[src/rtl/cmsdk_ahb_bm_input_stage_si1.sv]
// AHB bus-matrix input stage for SI1: holds a stalled address phase until the decoder grants it.
// Optional build macro AHB_BM_SEQ2NONSEQ_EN re-issues a held SEQ transfer as NONSEQ/INCR.
module cmsdk_ahb_bm_input_stage_si1 #(
  parameter int ADDR_WIDTH = 32
) (
  input  logic                  HCLK,
  input  logic                  HRESETn,
  input  logic                  HSELS,
  input  logic [ADDR_WIDTH-1:0] HADDRS,
  input  logic [1:0]            HTRANSS,
  input  logic                  HWRITES,
  input  logic [2:0]            HSIZES,
  input  logic [2:0]            HBURSTS,
  input  logic [3:0]            HPROTS,
  input  logic                  HREADYS,
  input  logic                  active_in,
  input  logic                  readyout_in,
  input  logic [1:0]            resp_in,
  output logic                  sel_in,
  output logic [ADDR_WIDTH-1:0] addr_in,
  output logic [1:0]            trans_in,
  output logic                  write_in,
  output logic [2:0]            size_in,
  output logic [2:0]            burst_in,
  output logic [3:0]            prot_in,
  output logic                  held_tran,
  output logic                  HREADYOUTS,
  output logic [1:0]            HRESPS
);

  typedef enum logic {ST_IDLE, ST_PEND} state_t;

  localparam logic [1:0] TRN_NONSEQ = 2'b10;
  localparam logic [1:0] TRN_SEQ    = 2'b11;
  localparam logic [2:0] BST_INCR   = 3'b001;
  localparam logic [1:0] RSP_OKAY   = 2'b00;

  state_t                r_state;
  state_t                w_state_nxt;
  logic [ADDR_WIDTH-1:0] r_addr;
  logic [1:0]            r_trans;
  logic                  r_write;
  logic [2:0]            r_size;
  logic [2:0]            r_burst;
  logic [3:0]            r_prot;
  logic                  w_trans_req;
  logic [1:0]            w_held_trans;
  logic [2:0]            w_held_burst;

  assign w_trans_req = HSELS & HTRANSS[1] & HREADYS;

  // NOTE: sequential state uses non-blocking assignments so every register samples pre-edge values.
  always_ff @(posedge HCLK or negedge HRESETn) begin
    if (!HRESETn) begin
      r_state <= ST_IDLE;
    end else begin
      r_state <= w_state_nxt;
    end
  end

  // NOTE: the holding register is reset too; it is a handful of flops, not a memory, and
  // a known value keeps the outputs deterministic straight out of reset.
  always_ff @(posedge HCLK or negedge HRESETn) begin
    if (!HRESETn) begin
      r_addr  <= '0;
      r_trans <= '0;
      r_write <= 1'b0;
      r_size  <= '0;
      r_burst <= '0;
      r_prot  <= '0;
    end else if (w_trans_req) begin
      r_addr  <= HADDRS;
      r_trans <= HTRANSS;
      r_write <= HWRITES;
      r_size  <= HSIZES;
      r_burst <= HBURSTS;
      r_prot  <= HPROTS;
    end
  end

  // NOTE: every combinational output gets a default first so no path can infer a latch.
  always_comb begin
    w_state_nxt = r_state;
    unique case (r_state)
      ST_IDLE: if (w_trans_req && !active_in) w_state_nxt = ST_PEND;
      // A new request while pending is illegal; keep holding rather than drop it.
      ST_PEND: if (active_in && readyout_in && !w_trans_req) w_state_nxt = ST_IDLE;
      default: w_state_nxt = ST_IDLE;
    endcase
  end

`ifdef AHB_BM_SEQ2NONSEQ_EN
  // Arbitration may have broken the burst, so a held SEQ restarts as an undefined-length INCR.
  assign w_held_trans = (r_trans == TRN_SEQ) ? TRN_NONSEQ : r_trans;
  assign w_held_burst = (r_trans == TRN_SEQ) ? BST_INCR   : r_burst;
`else
  assign w_held_trans = r_trans;
  assign w_held_burst = r_burst;
`endif

  always_comb begin
    sel_in     = HSELS;
    addr_in    = HADDRS;
    trans_in   = HTRANSS;
    write_in   = HWRITES;
    size_in    = HSIZES;
    burst_in   = HBURSTS;
    prot_in    = HPROTS;
    held_tran  = 1'b0;
    HREADYOUTS = readyout_in;
    HRESPS     = resp_in;
    if (r_state == ST_PEND) begin
      sel_in     = 1'b1;
      addr_in    = r_addr;
      trans_in   = w_held_trans;
      write_in   = r_write;
      size_in    = r_size;
      burst_in   = w_held_burst;
      prot_in    = r_prot;
      held_tran  = 1'b1;
      HREADYOUTS = 1'b0;
      HRESPS     = RSP_OKAY;
    end
  end

  // The master sees HREADY low while pending, so it must never present a new transfer then.
  a_no_req_while_pend : assert property (
    @(posedge HCLK) disable iff (!HRESETn) !((r_state == ST_PEND) && w_trans_req)
  );

endmodule

[config.mk]
export PLATFORM = asap7
export DESIGN_NAME = cmsdk_ahb_bm_input_stage_si1
export DESIGN_NICKNAME = d
export VERILOG_FILES = /design/src/rtl/cmsdk_ahb_bm_input_stage_si1.sv
export SDC_FILE = /design/constraint.sdc
export NUM_CORES = 1
export LEC_CHECK = 0
export BUFFER_PORTS_ARGS = -buffer_cell BUFx2_ASAP7_75t_R
export CAP_MARGIN = 40
export CORE_MARGIN = 1.2
export CORE_UTILIZATION = 35
export CORNER = TC
export CTS_CLUSTER_DIAMETER = 20
export DETAILED_ROUTE_END_ITERATION = 16
export HOLD_SLACK_MARGIN = 12.0
export RECOVER_POWER = 100
export SYNTH_ARGS = -nofsm -noshare
export SYNTH_HDL_FRONTEND = slang
export SYNTH_SLANG_ARGS = --single-unit
[constraint.sdc]
# times in ps, capacitances in fF
create_clock -name HCLK -period 170 [get_ports HCLK]
set_input_delay 17 -clock HCLK [delete_from_list [all_inputs] [get_ports HCLK]]
set_output_delay 17 -clock HCLK [all_outputs]
set_load 0.5 [all_outputs]
-- Word-level counts from Yosys, hierarchy flattened
Index checks and enable logic that the tools add are counted.
- reductions and logical operators: 5
- bitwise gates (word level): 3
- multiplexer cells: 13
- operator list (kind ; number):
    2-to-1 mux 32 bit ; 1
    2-to-1 mux 1 bit ; 6
    2-to-1 mux 3 bit ; 2
    2-to-1 mux 2 bit ; 2
    2-to-1 mux 4 bit ; 1
    logical AND 1 bit ; 3
    AND 1 bit ; 2
    logical NOT 1 bit ; 2
    case mux 1 bit (2 select lines) ; 1
    NOT 1 bit ; 1
- input port bits: 53
- output and inout port bits: 50
- logic and storage cells: 28
- flip-flop bits (word level): 46

-- Depth between registers and ports, before layout
Gate-level depths: netlist (run 1).
- depth after elaboration: 6
- gate-level depth with buffers: 5
- depth with buffers taken out: 3

-- Worst setup path before layout (run 1)
No wires, ideal clock.
- path kind: flip-flop to output port
- start: register r_state
- end: output addr_in[12]
- path slack: -7.8 ps
- arrival time: 160.8 ps
- required time: 153.0 ps
- stages on the path, launching flop included: 5
- path buffers: 3
- cell sequence: DFFASRHQNx1 BUFx2 BUFx3 BUFx2 OA21x2
- longest elaborated chain between the ends: 1
- RTL lines (what ; RTL line ; source):
    from (decl) ; 38 ; state_t r_state;
    from (signal assigned) ; 57 ; r_state <= w_state_nxt;
    2-to-1 mux 32 bit ; 112 ; if (r_state == ST_PEND) begin
    to (decl) ; 20 ; output logic [ADDR_WIDTH-1:0] addr_in,
Every way passes these cells.

-- Final worst setup path (run 1)
- start: register r_state
- end: output addr_in[31]
Same word-level chain as after synthesis.

==> results of run 1 <==
-- registers in the layout (all words and copies together), names as in the netlist --
name,count
r_write,1
r_trans,2
r_addr,32
r_size,3
r_prot,4
r_burst,3
r_state,1
-- final timing paths --
path	from	endpoint	depth (start not counted)
setup / recovery	r_state	addr_in[31]	5
hold / removal	HADDRS[28]	r_addr[28]	4
setup reg to reg	r_state	r_state	4
hold reg to reg	r_trans[1]	r_trans[1]	1
max in group asynchronous	HRESETn	r_size[1]	5
min in group asynchronous	HRESETn	r_addr[25]	5
-- layer usage --
layer | wire, µm | global-route usage (%) | vias to the layer above
M7 | 0 | 0 | -
M6 | 0 | 0 | 0
M5 | 46 | 2.239 | 0
M4 | 74 | 2.785 | 52
M3 | 416 | 12.85 | 158
M2 | 333 | 13.54 | 1762
M1 | - | - | 1372
-- where the power goes --
part	switching [mW]	internal [mW]
sequential	0.0473	0.328
clock	0.0989	0.0800
combinational	0.151	0.248
-- cells by family (layout without fill, tap and decap cells) --
family | count (synthesis) | count (layout) | synth area share (%)
flip-flops | 46 | 46 | 47.37
buffers and inverters | 24 | 267 | 6.733
AND/OR/NAND/NOR | 98 | 98 | 23.49
other | 1 | 46 | 0.1188
AO/OA/AOI/OAI | 90 | 90 | 22.30
-- critical path, delay by kind of cell (launching register included) --
family	cells	cell delay, ps
flip-flops	1	66
AND/OR/NAND/NOR	1	14
buffers and inverters	3	73
AO/OA/AOI/OAI	1	23
-- stage by stage --
step	area, µm²	TNS, ps	cells	utilization, %
3_3_place_gp	47.81	-431.4	472	46.89
5_1_grt	59.27	-4355	621	58.13
3_5_place_dp	47.81	-468.7	472	46.89
4_1_cts	56.47	-3904	582	55.38
2_1_floorplan	39.03	-25.16	304	-
6_report	59.27	-3870	621	58.13
-- cell type report --
| cell class | count | share of cell area, % |
|---|---|---|
| Sequential cell | 46 | 29.42 |
| Multi-Input combinational cell | 188 | 28.54 |
| Inverter | 3 | 0.2706 |
| Tie cell | 46 | 3.395 |
| Timing Repair Buffer | 256 | 33.36 |
| Tap cell | 74 | 3.641 |
| Clock buffer | 8 | 1.378 |
-- Yosys cell counts, types with 2 or more instances --
| library cell | n | area [µm²] |
|---|---|---|
| AO21x2 | 20 | 2.041 |
| AO21x1 | 67 | 5.861 |
| AND3x1 | 2 | 0.1750 |
| BUFx6f | 8 | 1.166 |
| NAND2x1 | 3 | 0.2624 |
| DFFASRHQNx1 | 46 | 17.44 |
| NOR2x1 | 88 | 7.698 |
| AND2x2 | 3 | 0.2624 |
| OA21x2 | 3 | 0.3062 |
| BUFx3 | 3 | 0.2624 |
| BUFx2 | 9 | 0.6561 |
| INVx1 | 3 | 0.1312 |
-- layout by cell type (no fill, tap or decap), types with 2 or more instances in the layout --
cell type / netlist / final
BUFx2: 9 / 247
NOR2x1: 88 / 87
AO21x1: 67 / 67
DFFASRHQNx1: 46 / 46
TIEHIx1: 1 / 46
AO21x2: 20 / 20
BUFx3: 3 / 6
BUFx12f: 1 / 4
NAND2x1: 3 / 3
OA21x2: 3 / 3
AND2x2: 3 / 3
INVx1: 3 / 2
AND3x1: 2 / 2
BUFx6f: 8 / 2
BUFx4f: 0 / 2
-- timing repair --
item,in CTS,in global routing
setup endpoints to repair,50,50
setup buffers,1,0
hold buffers,101,39
hold endpoints to repair,92,14
pin swaps,0,0
resized for setup,5,4
==> flow_metrics.env, run 1 <==
export IMPL_drt_wl_total_um=870
export IMPL_fin_crit_ps=251.7
export IMPL_gp_congestion=0.5390
export IMPL_coreArea_um2=102.0
export IMPL_timing_slew_headroom_pct=32.99
export IMPL_drtIter0Drc=73
export IMPL_io_pins=103
export IMPL_avgSynthCellArea_um2=0.1421
export IMPL_ir_worst_vdd_uv=5142
export IMPL_syn_inst=259
export IMPL_ant_nets=0
export IMPL_diodes=0
export IMPL_critPathLaunchType="flop"
export IMPL_yosysSeqAreaShare_pct=47.37
export IMPL_die_h_um=12.66
export IMPL_grt_max_degree=49
export IMPL_skew_ps=0
export IMPL_ys_flop_type="DFFASRHQNx1"
export IMPL_rows=37
export IMPL_cts_buffers=5
export IMPL_num_nets_final=599
export IMPL_clk_pin_slew_ps=41
export IMPL_cts_tree="done"
export IMPL_hp_class="in -> reg"
export IMPL_maxCapViolCount=0
export IMPL_timing_fmax_ghz=3.973
export IMPL_power_leakage_nw=42.36
export IMPL_grt_use_total_pct=6.416
export IMPL_wl_per_cell_um=1.401
export IMPL_async_flop_share_pct=100.0
export IMPL_area_delta_synth_final_pct=60.99
export IMPL_cts_max_level=2
export IMPL_yosysWarningCount=1
export IMPL_tightest_slew_ps=214.4
export IMPL_violations="setup timing"
export IMPL_hold_viol_final=0
export IMPL_insertion_delay_ps=55
export IMPL_syn_area_um2=36.82
export IMPL_power_density_nw_per_um2=16090
export IMPL_synth_cell_types=16
export IMPL_crit_chain="BUFx6f, BUFx12f, NOR2x1, AO21x1, BUFx2"
export IMPL_p_total_uw=953.6
export IMPL_cp_required_ps=153
export IMPL_start_util_pct=36.11
export IMPL_n_fill_cell=574
export IMPL_die_w_um=12.66
export IMPL_cp_max_fo=20
export IMPL_grt_first_pass_wirelength_mm=1.416
export IMPL_multi_input_area_um2=16.91
export IMPL_ys_seq_elements=46
export IMPL_overflow=0
export IMPL_drc=0
export IMPL_cts_buffer_depth=2
export IMPL_slowest_stage="DFFASRHQNx1"
export IMPL_viasPerCell=5.385
export IMPL_cpPeakStageDelay_ps=66
export IMPL_layout_drive_gt1_share_pct=53.56
export IMPL_end_kind="primary output"
export IMPL_rsz0062_at_grt="true"
export IMPL_final_setup_viol_count=61
export IMPL_r2r_setup_slack_ps=5
export IMPL_place_ws_ps=-14.03
export IMPL_status="complete, but fails checks"
export IMPL_fin_ws_ps=-81.69
export IMPL_finalMaxSlewViolations=0
export IMPL_hold_slack_ps=15.61
export IMPL_worstPathArrival_ps=235
export IMPL_seqCellArea_um2=17.44
export IMPL_first_global_vias=3256
export IMPL_drtPass1Iterations=3
export IMPL_port_buffers=102
export IMPL_hpwl_um=568.4
export IMPL_cts_root_buf="BUFx2"
export IMPL_cts_sinks=46
export IMPL_crit_type="reg -> out"
export IMPL_dieArea_um2=160.1
export IMPL_timing_final_crit_share_pct=148.1
export IMPL_vias=3344
No activity file was read; power rests on OpenSTA's default activity.
==> run 2: changes to the inputs <==
--- a/config.mk
+++ b/config.mk
@@ -8,11 +8,12 @@
 export BUFFER_PORTS_ARGS = -buffer_cell BUFx2_ASAP7_75t_R
 export CAP_MARGIN = 40
 export CORE_MARGIN = 1.2
-export CORE_UTILIZATION = 35
+export CORE_UTILIZATION = 46
 export CORNER = TC
 export CTS_CLUSTER_DIAMETER = 20
 export DETAILED_ROUTE_END_ITERATION = 16
 export HOLD_SLACK_MARGIN = 12.0
+export PLACE_DENSITY = 0.78
 export RECOVER_POWER = 100
 export SYNTH_ARGS = -nofsm -noshare
 export SYNTH_HDL_FRONTEND = slang
==> run 2 against run 1 <==
Compared with the run above:
- worst hold slack improved by 0.14 ps
- clock power about the same
- the run still ends with setup timing unresolved
- sequential share of layout area shrank 0.77 points
- critical endpoint is now addr_in[27]
- fmax is 5.2% lower
- global-route usage increased by 2.5 points
- largest power group unchanged
- first-iteration DRC count decreased by 40%
- critical path depth fell by 1
- non-clock buffer count up 1
==> flow_metrics.env, run 2 (synthesis gave the netlist of run 1 again) <==
export IMPL_gp_congestion=0.5288
export IMPL_grt_first_pass_wirelength_mm=1.489
export IMPL_busiest_layer="M3"
export IMPL_cts_buffers=5
export IMPL_timing_slew_headroom_pct=36.88
export IMPL_cts_tree="done"
export IMPL_tightest_slew_ps=202.0
export IMPL_insertion_delay_ps=56
export IMPL_power_leakage_nw=46.10
export IMPL_die_h_um=11.35
export IMPL_power_switching_uw=315.4
export IMPL_crit_start="r_state"
export IMPL_ir_worst_vdd_uv=4694
export IMPL_worstSetupEndpoint="addr_in[27]"
export IMPL_layout_drive_gt1_share_pct=54.84
export IMPL_drt_wl_total_um=998
export IMPL_end_kind="primary output"
export IMPL_io_pins=103
export IMPL_rows=32
export IMPL_port_buffers=102
export IMPL_hpwl_um=559.5
export IMPL_status="complete, but fails checks"
export IMPL_largest_reg_flops=32
export IMPL_use_m2_pct=17.03
export IMPL_place_ws_ps=-24.26
export IMPL_skew_ps=0
export IMPL_viasPerCell=5.913
export IMPL_worstPathArrival_ps=249
export IMPL_wl_per_cell_um=1.633
export IMPL_cp_max_fo=25
export IMPL_r2r_cells=4
export IMPL_num_nets_final=600
export IMPL_start_util_pct=48.11
export IMPL_final_setup_viol_count=70
export IMPL_fin_crit_ps=265.6
export IMPL_timing_fmax_ghz=3.765
export IMPL_vias=3613
export IMPL_clkPwrFrac_pct=17.9
export IMPL_coreArea_um2=76.52
export IMPL_die_w_um=11.35
export IMPL_crit_type="reg -> out"
export IMPL_violations="setup timing"
export IMPL_p_int_uw=677.2
export IMPL_layout_commonest_cell="BUFx2"
export IMPL_finalMaxSlewViolations=0
export IMPL_cts_max_level=2
export IMPL_cts_sinks=46
export IMPL_final_cell_mix="BUFx2 (210), NOR2x1 (80), AO21x1 (67)"
export IMPL_drtIter0Drc=44
export IMPL_r2r_start="r_state"
export IMPL_cts_buffer_depth=2
export IMPL_hp_class="in -> reg"
export IMPL_cp_required_ps=153
export IMPL_power_density_nw_per_um2=16310
export IMPL_fin_ws_ps=-95.60
export IMPL_rr_endpoint="r_state"
export IMPL_use_m3_pct=18.97
export IMPL_seqPwrFrac_pct=38.3
export IMPL_p_total_uw=992.6
export IMPL_fin_util_pct=79.54
export IMPL_diodes=0
export IMPL_maxCapViolCount=0
export IMPL_n_fill_cell=338
export IMPL_drc=0
export IMPL_hold_viol_final=0
export IMPL_swShare_pct=31.77
export IMPL_overflow=0
export IMPL_clk_pin_slew_ps=44
export IMPL_fin_cells=611
export IMPL_rsz0062_at_grt="true"
export IMPL_first_global_vias=3412
export IMPL_timing_final_crit_share_pct=156.2
export IMPL_area_delta_synth_final_pct=65.30
export IMPL_drtPass1Iterations=4
export IMPL_top_register="r_addr"
export IMPL_grt_use_total_pct=8.883
export IMPL_largestRegisters="r_addr: 32 flops, r_prot: 4 flops"
export IMPL_dieArea_um2=128.7
export IMPL_critPathLaunchType="flop"
export IMPL_r2r_setup_slack_ps=2
export IMPL_ant_nets=0
export IMPL_grt_max_degree=53
export IMPL_m4_usage_pct=4.406
export IMPL_cts_root_buf="BUFx2"
export IMPL_comb_power_share_pct=43.7
export IMPL_dp_cells=457
-- run 2: cell count changes in the layout (fill, tap and decap cells not counted), moves of 2 or more --
cell | before | now
BUFx2 | 247 | 210
BUFx3 | 6 | 37
BUFx6f | 2 | 9
NOR2x1 | 87 | 80
NOR2x2 | 1 | 8
AND2x2 | 3 | 0
AND2x4 | 0 | 3
BUFx4f | 2 | 0
-- run 2: layer usage --
layer  wire length, µm  up-vias  share of wire [%]
M4                 129       62                 13
M2                 314     1899                 31
M6                   0        0                  0
M7                   0        -                  0
M1                   -     1373                  -
M3                 502      277                 50
M5                  52        2                5.2
-- run 2: metrics by stage --
step	TNS (ps)	instance area (µm²)	hold WS, ps
floorplan	-25.16	39.03	-4.163
detailed placement	-938.1	47.14	42.30
finish	-4564	60.86	15.75
CTS	-4133	57.66	-20.20
global placement	-893.1	47.14	42.03
global route	-4961	60.86	13.19
-- run 2: what timing repair did --
item / CTS / global route
setup buffers: 3 / 1
pin swaps: 19 / 8
endpoints found under the hold margin: 92 / 19
endpoints found under the setup margin: 51 / 51
hold buffers: 102 / 35
resized for setup: 46 / 31
cloned: 6 / 1
-- run 2: layout make-up --
type	instances	area, µm²	share of cell area (%)
sequential	46	17.44	28.65
tap	64	1.866	3.067
clock buffer	7	0.7727	1.270
multi-input combinational	188	17.50	28.75
inverter	3	0.1458	0.2396
timing repair buffer	257	21.13	34.71
tie	46	2.012	3.306
-- run 2: worst max-delay path, stage by stage, from the launching register on --
cell	delay, ps
DFFASRHQNx1	76
BUFx6f	31
BUFx6f	27
AO21x1	30
BUFx2	20
-- run 2: power groups by stage --
stage	registers, mW	clock network [mW]	logic, mW
after floorplan	0.379	0	0.205
after global placement	0.383	0	0.289
after detailed placement	0.385	0	0.293
after CTS	0.379	0.179	0.397
after global routing	0.383	0.186	0.455
final	0.380	0.178	0.434
-- run 2: how the worst min path moves through the flow --
stage	startpoint	to	slack [ps]	cells after the start
finish	active_in	r_state	16	5
floorplan	HRESETn	r_addr[0]	-4	0
global placement	HRESETn	r_addr[16]	42	2
global route	HTRANSS[0]	r_trans[0]	13	4
detailed placement	HRESETn	r_addr[16]	42	2
CTS	HPROTS[0]	r_prot[0]	-20	2
==> run 3: changes to the inputs <==
--- a/config.mk
+++ b/config.mk
@@ -15,6 +15,7 @@
 export HOLD_SLACK_MARGIN = 12.0
 export PLACE_DENSITY = 0.78
 export RECOVER_POWER = 100
+export SETUP_SLACK_MARGIN = 5.0
 export SYNTH_ARGS = -nofsm -noshare
 export SYNTH_HDL_FRONTEND = slang
 export SYNTH_SLANG_ARGS = --single-unit
==> run 3 against run 2 <==
Compared with the run above:
- the flow still finishes with violations (setup timing)
- sequential power barely moved
- first-iteration DRC count rose by 95%
- fmax up 3.2%
- critical path type unchanged
- largest power group unchanged
==> flow_metrics.env, run 3 (synthesis gave the netlist of run 1 again) <==
export IMPL_cp_required_ps=153
export IMPL_drc=0
export IMPL_die_w_um=11.35
export IMPL_cts_root_buf="BUFx2"
export IMPL_seqCellArea_um2=17.44
export IMPL_coreArea_um2=76.52
export IMPL_timing_slew_headroom_pct=32.07
export IMPL_fin_ws_ps=-87.38
export IMPL_clk_pin_slew_ps=42
export IMPL_largest_reg_flops=32
export IMPL_drtPass1Iterations=4
export IMPL_port_buffers=102
export IMPL_grt_max_degree=47
export IMPL_drtIter0Drc=86
export IMPL_layout_drive_gt1_share_pct=55.25
export IMPL_rows=32
export IMPL_cts_tree="done"
export IMPL_end_kind="primary output"
export IMPL_multi_input_area_um2=17.50
export IMPL_crit_chain="BUFx6f, BUFx6f, NOR2x1, AO21x1, BUFx2"
export IMPL_cts_buffers=5
export IMPL_maxCapViolCount=0
export IMPL_rr_endpoint="r_state"
export IMPL_overflow=0
export IMPL_drt_wl_total_um=967
export IMPL_cts_sinks=46
export IMPL_largestRegisters="r_addr: 32 flops, r_prot: 4 flops"
export IMPL_cts_buffer_depth=2
export IMPL_start_util_pct=48.11
export IMPL_power_density_nw_per_um2=16210
export IMPL_area_delta_synth_final_pct=64.24
export IMPL_io_pins=103
export IMPL_diodes=0
export IMPL_timing_fmax_ghz=3.885
export IMPL_vias=3518
export IMPL_r2r_cells=4
export IMPL_r2r_setup_slack_ps=5
export IMPL_grt_use_total_pct=8.875
export IMPL_timing_final_crit_share_pct=151.4
export IMPL_fin_crit_ps=257.4
export IMPL_insertion_delay_ps=55
export IMPL_critPathLaunchType="flop"
export IMPL_grt_first_pass_wirelength_mm=1.480
export IMPL_ant_nets=0
export IMPL_slowest_stage="DFFASRHQNx1"
export IMPL_cts_max_level=2
export IMPL_cpPeakStageDelay_ps=70
export IMPL_rsz0062_at_grt="true"
export IMPL_r2r_start="r_state"
export IMPL_n_fill_cell=371
export IMPL_top_register="r_addr"
export IMPL_hpwl_um=605.8
export IMPL_hp_class="in -> reg"
export IMPL_hold_path_end="r_addr[29]"
export IMPL_dieArea_um2=128.7
export IMPL_gp_congestion=0.5320
export IMPL_die_h_um=11.35
export IMPL_place_ws_ps=-24.31
export IMPL_hold_viol_final=0
export IMPL_crit_type="reg -> out"
export IMPL_crit_top_cell="BUFx6f"
export IMPL_status="complete, but fails checks"
export IMPL_ir_worst_vdd_uv=4836
export IMPL_layout_commonest_cell="BUFx2"
export IMPL_wl_per_cell_um=1.570
export IMPL_finalMaxSlewViolations=0
export IMPL_first_global_vias=3407
export IMPL_worstHoldPathCells=4
export IMPL_viasPerCell=5.711
export IMPL_final_area_um2=60.46
export IMPL_final_setup_viol_count=54
export IMPL_num_nets_final=604
export IMPL_hold_start="HADDRS[29]"
export IMPL_final_cell_mix="BUFx2 (236), NOR2x1 (80), AO21x1 (67)"
export IMPL_violations="setup timing"
export IMPL_worstPathArrival_ps=240
export IMPL_cp_max_fo=9
export IMPL_power_leakage_nw=44.66
export IMPL_tightest_slew_ps=217.4
export IMPL_placed_area_um2=47.49
export IMPL_skew_ps=0
run 3: critical path: cells and delay by family, from the launching register on:
family	cells	cell delay, ps
simple gates	1	15
compound gates	1	25
buf+inv	3	73
flops	1	70
run 3: report_power, final:
group / internal (mW) / total, mW / switching, mW
logic: 0.259 / 0.419 / 0.160
registers: 0.328 / 0.380 / 0.0521
clock network: 0.0800 / 0.181 / 0.101
total: 0.667 / 0.980 / 0.313
run 3: cell type report:
class | count | area share, %
clock buffers | 8 | 1.350
inverters | 3 | 0.2411
multi-input cells | 188 | 28.94
flip-flops and latches | 46 | 28.84
well taps | 64 | 3.087
tie cells | 46 | 3.328
repair buffers | 261 | 34.22
run 3: what timing repair did:
item,4_1_cts,5_1_grt
hold buffers,102,37
gates cloned,2,1
pin swaps,2,1
resized for setup,31,11
endpoints found under the hold margin,92,18
endpoints found under the setup margin,50,51
setup buffers,3,0
run 3: per-layer routing:
layer	vias up	track usage, %	wire (µm)
M5	0	3.704	61
M2	1853	17.28	319
M1	1382	-	-
M7	-	0	0
M3	215	19.11	501
M4	68	3.097	84
M6	0	0	0
run 3: stage by stage:
stage          cells  total power [mW]  TNS, ps  hold WS [ps]  util [%]
5_1_grt          616             1.014    -4560         12.18     79.02
2_1_floorplan    304            0.5846        0        -4.163         -
3_5_place_dp     463            0.6854   -809.3         40.96     62.06
6_report         616            0.9798    -4057         14.31     79.02
4_1_cts          578            0.9488    -3963        -20.79     75.13
3_3_place_gp     463            0.6800   -712.7         41.41     62.06
run 3: how the worst max path moves through the flow:
| stage | slack [ps] | to | cells after the start | start |
|---|---|---|---|---|
| global route | -98 | addr_in[7] | 5 | r_state |
| floorplan | 2 | addr_in[0] | 4 | r_state |
| finish | -87 | addr_in[7] | 5 | r_state |
| global placement | -21 | addr_in[0] | 4 | r_state |
| CTS | -84 | addr_in[24] | 5 | r_state |
| detailed placement | -24 | addr_in[0] | 4 | r_state |
